[config.mk]
export PLATFORM = ihp-sg13g2
export DESIGN_NAME = aer_event_receiver_flat
export DESIGN_NICKNAME = d
export VERILOG_FILES = /design/src/rtl/aer_event_receiver_if.sv /design/src/rtl/aer_event_receiver.sv /design/src/flat_wrapper.sv
export SDC_FILE = /design/constraint.sdc
export NUM_CORES = 1
export LEC_CHECK = 0
export CELL_PAD_IN_SITES_DETAIL_PLACEMENT = 1
export CELL_PAD_IN_SITES_GLOBAL_PLACEMENT = 1
export CORE_UTILIZATION = 53
export CTS_CLUSTER_SIZE = 7
export DETAILED_ROUTE_END_ITERATION = 7
export DONT_BUFFER_PORTS = 1
export PLACE_DENSITY = 0.82
export SLEW_MARGIN = 40
export SYNTH_ARGS = -nofsm -noshare
export SYNTH_HDL_FRONTEND = slang
export SYNTH_SLANG_ARGS = --single-unit
[constraint.sdc]
create_clock -name CLK -period 1.13 [get_ports CLK]
set_input_delay 0.226 -clock CLK [delete_from_list [all_inputs] [get_ports CLK]]
set_output_delay 0.226 -clock CLK [all_outputs]
set_load 0.01 [all_outputs]
[src/rtl/aer_event_receiver_if.sv]
// Bus bundle for the AER receiver: four-phase encoder handshake on one side,
// valid/ready event stream plus status toward the SNN core on the other.
interface aer_event_receiver_if #(
    parameter int ADDR_BITS  = 10,
    parameter int FIFO_DEPTH = 8
);
    localparam int LEVEL_BITS = $clog2(FIFO_DEPTH) + 1;

    logic [ADDR_BITS-1:0]  AERIN_ADDR;
    logic                  AERIN_REQ;
    logic                  AERIN_ACK;
    logic [ADDR_BITS-1:0]  EVT_ADDR;
    logic                  EVT_VALID;
    logic                  EVT_READY;
    logic [LEVEL_BITS-1:0] FIFO_LEVEL;
    logic [15:0]           DROP_CNT;

    // Environment side: encoder and core
    modport master (
        output AERIN_ADDR, AERIN_REQ, EVT_READY,
        input  AERIN_ACK, EVT_ADDR, EVT_VALID, FIFO_LEVEL, DROP_CNT
    );

    // Receiver side
    modport slave (
        input  AERIN_ADDR, AERIN_REQ, EVT_READY,
        output AERIN_ACK, EVT_ADDR, EVT_VALID, FIFO_LEVEL, DROP_CNT
    );
endinterface

[src/rtl/aer_event_receiver.sv]
// AER four-phase receiver: synchronizes REQ, acknowledges one event per handshake
// into a first-word-fall-through FIFO. Optional macro AER_ADDR_FILTER_EN drops
// events whose two address MSBs are non-zero and counts them in DROP_CNT.
module aer_event_receiver #(
    parameter int ADDR_BITS  = 10,
    parameter int FIFO_DEPTH = 8
) (
    input logic               CLK,
    input logic               RST,
    aer_event_receiver_if.slave bus
);
    localparam int PTR_BITS   = $clog2(FIFO_DEPTH);
    localparam int LEVEL_BITS = PTR_BITS + 1;

    typedef enum logic {IDLE, ACK} state_t;

    state_t                state;
    state_t                state_next;
    logic                  req_meta;
    logic                  req_s;
    logic                  ack_q;
    logic                  ack_next;
    logic                  accept;
    logic                  filtered;
    logic                  push;
    logic                  pop;
    logic                  full;
    logic                  empty;
    logic [PTR_BITS-1:0]   wr_ptr;
    logic [PTR_BITS-1:0]   rd_ptr;
    logic [LEVEL_BITS-1:0] level;
    logic [15:0]           drop_cnt;
    logic [ADDR_BITS-1:0]  mem [FIFO_DEPTH];

    always_ff @(posedge CLK) begin
        if (!RST) begin
            req_meta <= 1'b0;
            req_s    <= 1'b0;
        end else begin
            req_meta <= bus.AERIN_REQ;
            req_s    <= req_meta;
        end
    end

    always_ff @(posedge CLK) begin
        if (!RST) begin
            state <= IDLE;
            ack_q <= 1'b0;
        end else begin
            state <= state_next;
            ack_q <= ack_next;
        end
    end

    // Full is judged on the current level only, so a same-cycle pop never frees a slot
    always_comb begin
        state_next = state;
        ack_next   = ack_q;
        accept     = 1'b0;
        case (state)
            IDLE: begin
                if (req_s && !full) begin
                    accept     = 1'b1;
                    ack_next   = 1'b1;
                    state_next = ACK;
                end
            end
            ACK: begin
                if (!req_s) begin
                    ack_next   = 1'b0;
                    state_next = IDLE;
                end
            end
            default: begin
                ack_next   = 1'b0;
                state_next = IDLE;
            end
        endcase
    end

    assign full  = (level == LEVEL_BITS'(FIFO_DEPTH));
    assign empty = (level == '0);
    assign push  = accept && !filtered;
    assign pop   = !empty && bus.EVT_READY;

`ifdef AER_ADDR_FILTER_EN
    assign filtered = (bus.AERIN_ADDR[ADDR_BITS-1 -: 2] != 2'b00);

    always_ff @(posedge CLK) begin
        if (!RST) begin
            drop_cnt <= 16'h0000;
        end else if (accept && filtered && (drop_cnt != 16'hFFFF)) begin
            drop_cnt <= drop_cnt + 16'd1;
        end
    end
`else
    assign filtered = 1'b0;
    assign drop_cnt = 16'h0000;
`endif

    always_ff @(posedge CLK) begin
        if (push) begin
            mem[wr_ptr] <= bus.AERIN_ADDR;
        end
    end

    // Power-of-two depth lets the pointers wrap by natural overflow
    always_ff @(posedge CLK) begin
        if (!RST) begin
            wr_ptr <= '0;
            rd_ptr <= '0;
            level  <= '0;
        end else begin
            if (push) begin
                wr_ptr <= wr_ptr + PTR_BITS'(1);
            end
            if (pop) begin
                rd_ptr <= rd_ptr + PTR_BITS'(1);
            end
            case ({push, pop})
                2'b10:   level <= level + LEVEL_BITS'(1);
                2'b01:   level <= level - LEVEL_BITS'(1);
                default: level <= level;
            endcase
        end
    end

    assign bus.AERIN_ACK  = ack_q;
    assign bus.EVT_VALID  = !empty;
    assign bus.EVT_ADDR   = empty ? '0 : mem[rd_ptr];
    assign bus.FIFO_LEVEL = level;
    assign bus.DROP_CNT   = drop_cnt;
endmodule

[src/flat_wrapper.sv]
// flat-port wrapper written by rule: the top's interface ports become plain ports
module aer_event_receiver_flat 
#(
    parameter int ADDR_BITS  = 10,
    parameter int FIFO_DEPTH = 8
)
  (CLK, RST, bus_AERIN_ADDR, bus_AERIN_REQ, bus_EVT_READY, bus_AERIN_ACK, bus_EVT_ADDR, bus_EVT_VALID, bus_FIFO_LEVEL, bus_DROP_CNT);
  aer_event_receiver_if #(.ADDR_BITS(ADDR_BITS), .FIFO_DEPTH(FIFO_DEPTH)) bus_i ();
  input logic CLK;
  input logic RST;
  input wire logic [$bits(bus_i.AERIN_ADDR)-1:0] bus_AERIN_ADDR;
  input wire logic [$bits(bus_i.AERIN_REQ)-1:0] bus_AERIN_REQ;
  input wire logic [$bits(bus_i.EVT_READY)-1:0] bus_EVT_READY;
  output wire logic [$bits(bus_i.AERIN_ACK)-1:0] bus_AERIN_ACK;
  output wire logic [$bits(bus_i.EVT_ADDR)-1:0] bus_EVT_ADDR;
  output wire logic [$bits(bus_i.EVT_VALID)-1:0] bus_EVT_VALID;
  output wire logic [$bits(bus_i.FIFO_LEVEL)-1:0] bus_FIFO_LEVEL;
  output wire logic [$bits(bus_i.DROP_CNT)-1:0] bus_DROP_CNT;
  assign bus_i.AERIN_ADDR = bus_AERIN_ADDR;
  assign bus_i.AERIN_REQ = bus_AERIN_REQ;
  assign bus_i.EVT_READY = bus_EVT_READY;
  assign bus_AERIN_ACK = bus_i.AERIN_ACK;
  assign bus_EVT_ADDR = bus_i.EVT_ADDR;
  assign bus_EVT_VALID = bus_i.EVT_VALID;
  assign bus_FIFO_LEVEL = bus_i.FIFO_LEVEL;
  assign bus_DROP_CNT = bus_i.DROP_CNT;
  aer_event_receiver #(.ADDR_BITS(ADDR_BITS), .FIFO_DEPTH(FIFO_DEPTH)) u_core (.CLK(CLK), .RST(RST), .bus(bus_i));
endmodule
==> metrics.csv, run 1 <==
metric;value;unit
status;complete, but fails checks;
violations;max-fanout violations, negative setup slack;
num_rows;32;
boundaryPins;46;
synthToLayoutAreaGrowth;28.1;%
dpl.hpwl;10.5;mm
p_int;6.57;mW
fin_crit;1.38;ns
syn_inst;332;
crit_path_end_kind;output port;
reg2reg_from;u_core.bus.FIFO_LEVEL[2]$_SDFFE_PN0P_;
num_tap_cells;0;
clock_sinks;97;
maxSlewHeadroom;90.0;%
switching_power;1.47;mW
pre_cts_ws;-0.0404;ns
clockRootBuffer;buf_4;
drv_fanout;1;
first_iter_violations;213;
cts_buffers;17;
min_to;u_core.mem[2][8]$_DFFE_PP_;
coreArea;15100;um^2
drc;0;
antenna_found_initial;0;
grt_usage;7.93;%
finalHoldViolations;0;
path_class;reg -> out;
cp-start-kind;flop;
r2r_end;u_core.mem[6][8]$_DFFE_PP_;
p_leak;304;nW
cp_cell_sequence;buf_8 > buf_16 > mux4_1 > nand2b_1 > a21oi_2;
synth.distinct_cells;27;
synth_largest_area_cell;dfrbpq_1;
tightest_slew;0.251;ns
grt_pass1_wl;22.7;mm
gp_congestion;0.486;
drt-metal2-wl;10.2;mm
syn_avg_cell_area;25.1;um^2
ys_ff_latch;97;
die_h;161;um
synth_top_flop_cell;dfrbpq_1;
crit_family;multiplexers;
metal4WireLength;299;um
synth_area_leaders;dfrbpq_1 57%, mux2_1 18%, mux4_1 9.1%, buf_1 2.1%, a21oi_1 1.6%;
finalMaxSlewViolations;0;
whs_path_depth;1;
numPortBuffers;0;
dieArea;25800;um^2
n_antenna_cell;0;
required;0.90;ns
clock_path_buffers;2;
synth_top_area_share;56.9;%
reg2reg_depth;7;
seq_power_share;63.1;%
routed_wl;17.6;mm
combPwrFrac;11.5;%
cts_max_level;4;
ant_nets;0;
clkTransAtPathRegs;0.04;ns
yosysWarnings;1;
crit_buf_inv;2;
max_freq;0.726;GHz
synth.most_common_cell;dfrbpq_1;
grt_pass1_vias;3174;
clock_latency;0.34;ns
hp-class;in -> reg;
cp_max_fo;7;
power.density;751;nW/um^2
fin_ws;-0.248;ns
slowest_delay;0.22;ns
hold_start;bus_AERIN_ADDR[8];
nets;527;
die_w;161;um
synthTopCellsByCount;97 x dfrbpq_1, 85 x mux2_1, 24 x buf_1;
yosysSeqAreaShare;56.9;%
synth_area;8350;um^2
tritoncts;done;
metal3WireLength;7.15;mm
setup_viol;64;
layout-drive-gt1-share;16.7;%
cap_violations;0;
grt_max_degree;17;
dp.cells;454;
clkPwrFrac;25.4;%
rrSetupSlack;-0.11;ns
swShare;18.3;%
avgViaCountPerCell;5.90;
cp_slowest_cell;mux4_1;
vias;3101;
final_cells;526;
clock_skew;0.00405;ns
crit_arrival;1.15;ns
rsz0062_at_grt;yes;
period_share;122;%
drtPass1Iterations;4;
initial_core_util;55.3;%
wl_per_cell;33.5;um
max-vdd-ir-drop;17.5;mV
grt-ovfl-total;0;
-- what timing repair did --
item                                    4_1_cts  5_1_grt
hold buffers                                  7       16
resized for setup                            33       38
hold endpoints to repair                     17       57
endpoints found under the setup margin       41       92
pin swaps                                     5       20
setup buffers                                 8       14
-- registers in the layout, indices dropped and copies added (netlist names), named ones only --
register / flops
u_core.req_meta: 1
u_core.bus.AERIN_ACK: 1
u_core.req_s: 1
u_core.mem: 80
u_core.wr_ptr: 3
u_core.bus.FIFO_LEVEL: 4
u_core.rd_ptr: 3
u_core.state: 1
-- how the worst max path moves through the flow --
stage	from	endpoint	slack (ns)	cells past startpoint
floorplan	u_core.bus.FIFO_LEVEL[1]$_SDFFE_PN0P_	u_core.mem[2][0]$_DFFE_PP_	0.07	6
global placement	u_core.state$_SDFF_PN0_	u_core.mem[2][4]$_DFFE_PP_	-0.02	5
detailed placement	u_core.state$_SDFF_PN0_	u_core.mem[3][4]$_DFFE_PP_	-0.04	6
CTS	flop	bus_EVT_ADDR[5]	-0.25	5
global route	flop	bus_EVT_ADDR[4]	-0.35	5
finish	flop	bus_EVT_ADDR[5]	-0.25	5
-- cell families (layout without fill, tap and decap cells) --
| kind of cell | Yosys count | in the layout | synth area share [%] |
|---|---|---|---|
| mux | 105 | 105 | 27.6 |
| flops | 97 | 97 | 56.9 |
| buf+inv | 41 | 124 | 4.96 |
| other cells | 2 | 113 | 0.174 |
| xor+xnor | 5 | 5 | 0.869 |
| simple gates | 62 | 62 | 7.15 |
| compound gates | 20 | 20 | 2.33 |
-- placed cells by master (no fill, tap or decap) --
| cell type | n |
|---|---|
| a21o_1 | 1 |
| a21o_2 | 1 |
| a21oi_1 | 4 |
| a21oi_2 | 12 |
| and2_1 | 8 |
| and2_2 | 1 |
| buf_1 | 26 |
| buf_16 | 5 |
| buf_2 | 9 |
| buf_4 | 9 |
| buf_8 | 31 |
| dfrbpq_1 | 93 |
| dfrbpq_2 | 4 |
| dlygate4sd3_1 | 23 |
| inv_1 | 20 |
| inv_4 | 1 |
| mux2_1 | 85 |
| mux4_1 | 20 |
| nand2_1 | 4 |
| nand2_2 | 8 |
| nand2b_1 | 10 |
| nand2b_2 | 1 |
| nand3_1 | 5 |
| nand4_1 | 6 |
| nor2_1 | 9 |
| nor2_2 | 1 |
| nor2b_1 | 3 |
| nor3_2 | 1 |
| nor4_2 | 4 |
| o21ai_1 | 2 |
| or2_1 | 1 |
| tiehi | 97 |
| tielo | 16 |
| xnor2_1 | 3 |
| xor2_1 | 2 |
-- per-layer routing --
layer | part of all wire, % | up-vias | track usage, %
Metal1 | - | 1538 | -
Metal2 | 58 | 1505 | 20.8
Metal3 | 41 | 58 | 11.9
Metal4 | 1.7 | 0 | 0.158
Metal5 | 0 | - | 0
-- metrics by stage --
stage	setup TNS, ns	hold slack, ns	util (%)	instance area (um^2)	power, mW
2_1_floorplan	0	0.249	-	9150	5.57
3_3_place_gp	-0.157	0.260	61.6	9300	5.71
3_5_place_dp	-0.321	0.259	61.6	9300	5.74
4_1_cts	-2.73	0.000849	66.9	10100	7.83
5_1_grt	-9.75	-0.0135	70.9	10700	8.28
6_report	-4.46	0.0181	70.9	10700	8.04
-- power by group through the flow --
stage / Combinational (mW) / Clock (mW) / Sequential (mW)
after global routing: 0.995 / 2.19 / 5.09
after global placement: 0.605 / 0 / 5.10
final: 0.921 / 2.04 / 5.07
after floorplan: 0.495 / 0 / 5.07
after detailed placement: 0.625 / 0 / 5.11
after CTS: 0.730 / 2.04 / 5.06
-- area by class of cell --
type                    instances  area [um^2]
fillers                       817         4400
clock buffers                  17          392
multi-input cells             192         3260
repair buffers                 86         1340
tie cells                     113          820
clock inverters                15         81.6
flip-flops and latches         97         4760
inverters                       6         38.1
No activity file was read; power rests on OpenSTA's default activity.
==> run 2, diff against run 1 <==
--- a/config.mk
+++ b/config.mk
@@ -12,6 +12,7 @@
 export DETAILED_ROUTE_END_ITERATION = 7
 export DONT_BUFFER_PORTS = 1
 export PLACE_DENSITY = 0.82
+export SETUP_SLACK_MARGIN = 0.02
 export SLEW_MARGIN = 40
 export SYNTH_ARGS = -nofsm -noshare
 export SYNTH_HDL_FRONTEND = slang
==> metrics.csv, run 2 (synthesized netlist as in run 1, its figures left out) <==
metric;value;unit
ant_nets;0;
first_iter_violations;129;
setup_viol;59;
required;0.90;ns
clock_latency;0.34;ns
grt_pass1_vias;3193;
die_w;161;um
vias;3085;
p_leak;304;nW
numPortBuffers;0;
coreArea;15100;um^2
final_cell_mix;97 x tiehi, 93 x dfrbpq_1, 85 x mux2_1, 31 x buf_8, 29 x buf_1;
n_antenna_cell;0;
finalMaxSlewViolations;0;
nets;530;
cts_max_level;4;
largest_reg_flops;80;
clkTransAtPathRegs;0.04;ns
grt_usage;7.97;%
rsz0062_at_grt;yes;
max-vdd-ir-drop;13.7;mV
max_freq;0.723;GHz
pre_cts_ws;-0.0404;ns
tritoncts;done;
clock_sinks;97;
clock_skew;0.00842;ns
hp-class;in -> reg;
drv_fanout;1;
clock_path_buffers;2;
grt_pass1_wl;22.7;mm
fin_ws;-0.253;ns
cp_max_fo;7;
final_cells;529;
dieArea;25800;um^2
clockRootBuffer;buf_4;
cap_violations;0;
synthToLayoutAreaGrowth;28.3;%
drtPass1Iterations;4;
gp_congestion;0.486;
maxSlewHeadroom;90.7;%
layout-drive-gt1-share;16.6;%
tightest_slew;0.233;ns
fin_crit;1.38;ns
top_register;u_core.mem;
wl_per_cell;32.5;um
grt_max_degree;17;
initial_core_util;55.3;%
final_common_cell;tiehi;
boundaryPins;46;
cp-start-kind;flop;
violations;max-fanout violations, negative setup slack;
path_class;reg -> out;
reg2reg_depth;9;
power.density;746;nW/um^2
finalSetupTns;-3.38;ns
cts_buffers;17;
whs_path_depth;1;
drc;0;
period_share;122;%
num_tap_cells;0;
num_rows;32;
dp.cells;454;
crit_path_end_kind;output port;
avgViaCountPerCell;5.83;
holdWs;0.0166;ns
status;complete, but fails checks;
grt-ovfl-total;0;
dpl.hpwl;10.5;mm
crit_arrival;1.16;ns
die_h;161;um
routed_wl;17.2;mm
antenna_found_initial;0;
finalHoldViolations;0;
[run 2: layout make-up]
type	instances	area [um^2]
Timing Repair Buffer	89	1360
Sequential cell	97	4760
Tie cell	113	820
Clock inverter	15	81.6
Fill cell	806	4380
Multi-Input combinational cell	192	3260
Inverter	6	38.1
Clock buffer	17	392
[run 2: power by group]
| group | switching (mW) | internal (mW) |
|---|---|---|
| combinational | 0.412 | 0.480 |
| sequential | 0.117 | 4.96 |
| clock | 0.916 | 1.11 |
[run 2: timing repair]
| action | 4_1_cts | 5_1_grt |
|---|---|---|
| endpoints found under the hold margin | 17 | 57 |
| pin swaps | 5 | 18 |
| setup endpoints to repair | 49 | 95 |
| resized for setup | 36 | 33 |
| setup buffers | 8 | 16 |
| hold buffers | 7 | 16 |
[run 2: critical path: stages, from the launching register on]
cell and delay, ns:
dfrbpq_2 0.19, buf_8 0.09, buf_1 0.11, mux4_1 0.26, nand2b_1 0.07, a21oi_2 0.08
[run 2: path summary, 6_finish.rpt]
path                                    startpoint                               endpoint  slack (ns)
max                                           flop                        bus_EVT_ADDR[0]       -0.25
min                              bus_AERIN_ADDR[8]             u_core.mem[2][8]$_DFFE_PP_        0.02
max reg2reg  u_core.bus.FIFO_LEVEL[1]$_SDFFE_PN0P_  u_core.bus.FIFO_LEVEL[1]$_SDFFE_PN0P_       -0.08
min reg2reg             u_core.req_meta$_SDFF_PN0_                u_core.req_s$_SDFF_PN0_        0.27
[run 2: per-layer routing]
metal / vias up / global-route usage [%] / wire, um
Metal1: 1544 / - / -
Metal2: 1496 / 20.9 / 9560
Metal3: 45 / 11.9 / 7110
Metal4: 0 / 0.158 / 497
Metal5: - / 0 / 0
[run 2: stage by stage]
stage	utilization [%]	total power [mW]	area (um^2)
finish	71.0	7.99	10700
global route	71.0	8.25	10700
CTS	66.9	7.83	10100
detailed placement	61.6	5.74	9300
global placement	61.6	5.71	9300
floorplan	-	5.57	9150
==> run 3, diff against run 2 <==
--- a/config.mk
+++ b/config.mk
@@ -5,13 +5,15 @@
 export SDC_FILE = /design/constraint.sdc
 export NUM_CORES = 1
 export LEC_CHECK = 0
+export ABC_AREA = 1
 export CELL_PAD_IN_SITES_DETAIL_PLACEMENT = 1
 export CELL_PAD_IN_SITES_GLOBAL_PLACEMENT = 1
-export CORE_UTILIZATION = 53
+export CORE_MARGIN = 22
+export CORE_UTILIZATION = 49
 export CTS_CLUSTER_SIZE = 7
 export DETAILED_ROUTE_END_ITERATION = 7
 export DONT_BUFFER_PORTS = 1
-export PLACE_DENSITY = 0.82
+export PLACE_DENSITY = 0.81
 export SETUP_SLACK_MARGIN = 0.02
 export SLEW_MARGIN = 40
 export SYNTH_ARGS = -nofsm -noshare
==> metrics.csv, run 3 <==
metric;value;unit
yosysSeqAreaShare;54.7;%
clock_sinks;97;
hp-class;in -> reg;
dp.cells;710;
cp_cell_sequence;buf_8 > buf_16 > buf_16 > buf_8 > a21oi_2 > o21ai_1 > a221oi_1 > buf_2;
status;complete, but fails checks;
clkTransAtPathRegs;0.04;ns
ys_ff_latch;97;
fin_crit;1.76;ns
num_tap_cells;0;
finalHoldViolations;0;
min_to;u_core.bus.AERIN_ACK$_SDFFE_PN0P_;
max-vdd-ir-drop;12.9;mV
top_register;u_core.mem;
grt-ovfl-total;0;
synth.distinct_cells;28;
fin_area;12200;um^2
synth_largest_area_cell;dfrbpq_1;
reg2reg_depth;13;
grt_usage;9.87;%
violations;max-fanout violations, negative setup slack;
dieArea;31400;um^2
p_leak;345;nW
synth_top_flop_cell;dfrbpq_1;
cts_max_level;4;
boundaryPins;46;
synth_area_leaders;dfrbpq_1 55%, o21ai_1 11%, nand2_1 9.8%, inv_1 4.6%, a21oi_1 3.7%;
yosysWarnings;1;
synth.most_common_cell;nand2_1;
coreArea;17600;um^2
metal4WireLength;2.47;mm
grt_pass1_wl;33.9;mm
cp_max_fo;6;
grt_max_degree;17;
final_common_cell;o21ai_1;
whs_path_depth;2;
drtPass1Iterations;4;
finalSetupTns;-25.48;ns
gp_congestion;0.496;
numPortBuffers;0;
finalMaxSlewViolations;0;
hold_start;RST;
maxSlewHeadroom;85.8;%
cp_slowest_cell;a221oi_1;
clockRootBuffer;buf_4;
layout-drive-gt1-share;30.2;%
crit_arrival;1.53;ns
clock_path_buffers;2;
tritoncts;done;
r2r_end;u_core.mem[1][2]$_DFFE_PP_;
path_class;reg -> out;
ant_nets;0;
final_cells;785;
wl_per_cell;34.4;um
syn_inst;564;
synth_area;8690;um^2
drc;0;
fin_ws;-0.631;ns
cap_violations;0;
synthTopCellsByCount;117 x nand2_1, 102 x o21ai_1, 97 x dfrbpq_1;
die_h;177;um
clock_skew;0.00684;ns
synthToLayoutAreaGrowth;40.6;%
drt-metal2-wl;14.6;mm
slowest_delay;0.35;ns
final_cell_mix;102 x o21ai_1, 97 x tiehi, 93 x dfrbpq_1, 87 x inv_1, 68 x nand2_2;
avgViaCountPerCell;6.26;
drv_fanout;1;
setup_viol;98;
power.total;9.65;mW
metal3WireLength;9.90;mm
nets;782;
cp-start-kind;flop;
max_freq;0.568;GHz
grt_pass1_vias;4616;
largest_reg_flops;80;
antenna_found_initial;1;
dpl.hpwl;14.1;mm
initial_core_util;49.4;%
power.density;790;nW/um^2
synth_top_area_share;54.7;%
reg2reg_from;u_core.bus.FIFO_LEVEL[0]$_SDFFE_PN0P_;
routed_wl;27.0;mm
post-route-util;69.5;%
first_iter_violations;485;
die_w;177;um
period_share;156;%
num_rows;35;
syn_avg_cell_area;15.4;um^2
rsz0062_at_grt;yes;
vias;4911;
crit_path_end_kind;output port;
required;0.90;ns
rrSetupSlack;-0.37;ns
clock_latency;0.35;ns
dpl_cell_area;9940;um^2
cts_buffers;17;
tightest_slew;0.357;ns
## run 3: cell count changes in the layout (fill, tap and decap cells not counted), moves of 10 or more
| cell | before | now |
|---|---|---|
| mux4_1 | 20 | 0 |
| buf_2 | 10 | 29 |
| inv_1 | 20 | 87 |
| nand2_2 | 8 | 68 |
| nand2_1 | 4 | 53 |
| o21ai_1 | 2 | 102 |
| a221oi_1 | 0 | 10 |
| dlygate4sd3_1 | 23 | 12 |
| a21oi_1 | 4 | 23 |
| a22oi_1 | 0 | 11 |
| nor2_2 | 1 | 18 |
| buf_8 | 31 | 57 |
| mux2_1 | 85 | 0 |
## run 3: cell type report
class | instances | area [um^2]
Antenna cell | 4 | 21.8
Clock buffer | 17 | 392
Clock inverter | 15 | 81.6
Fill cell | 1116 | 5370
Inverter | 78 | 450
Multi-Input combinational cell | 337 | 3380
Sequential cell | 97 | 4760
Tie cell | 113 | 820
Timing Repair Buffer | 124 | 2320
## run 3: critical path, delay by kind of cell, from the launching register on
family	cells	cell delay, ns
buffers and inverters	5	0.48
AO/OA/AOI/OAI	3	0.49
flip-flops	1	0.21
## run 3: how the worst max path moves through the flow
stage,end,slack [ns],start,depth (start not counted)
floorplan,u_core.mem[7][0]$_DFFE_PP_,0.04,u_core.bus.FIFO_LEVEL[0]$_SDFFE_PN0P_,9
detailed placement,bus_EVT_ADDR[0],-0.25,flop,7
finish,bus_EVT_ADDR[4],-0.63,flop,8
global route,bus_EVT_ADDR[4],-0.66,flop,8
CTS,bus_EVT_ADDR[2],-0.47,flop,8
global placement,bus_EVT_ADDR[0],-0.05,flop,7
## run 3: per-stage QoR
| step | hold slack (ns) | setup WS, ns |
|---|---|---|
| after floorplan | 0.241 | 0.0438 |
| after global placement | 0.248 | -0.0542 |
| after detailed placement | 0.251 | -0.249 |
| after CTS | 0.0288 | -0.469 |
| after global routing | 0.0660 | -0.656 |
| final | 0.0716 | -0.631 |
## run 3: what timing repair did
item | in CTS | in global routing
endpoints found under the hold margin | 46 | 0
hold buffers | 12 | 0
pin swaps | 25 | 37
resized for setup | 83 | 129
setup buffers | 26 | 18
endpoints found under the setup margin | 73 | 105
## run 3: where the power goes
| group | internal (mW) | switching, mW |
|---|---|---|
| registers | 4.91 | 0.170 |
| clock network | 1.11 | 1.01 |
| logic | 0.935 | 1.51 |
## run 3: metal layers
metal / global-route usage (%) / share of wire [%]
Metal5: 0 / 0.052
Metal4: 0.409 / 9.1
Metal3: 13.6 / 37
Metal2: 27.2 / 54
## run 3: logic make-up (layout without fill, tap and decap cells)
logic type | count (synthesis) | after routing | share of synthesized area [%]
AO/OA/AOI/OAI | 167 | 167 | 18.8
XOR/XNOR | 2 | 2 | 0.334
buffers and inverters | 128 | 234 | 10.3
flip-flops | 97 | 97 | 54.7
other | 2 | 117 | 0.167
AND/OR/NAND/NOR | 168 | 168 | 15.6
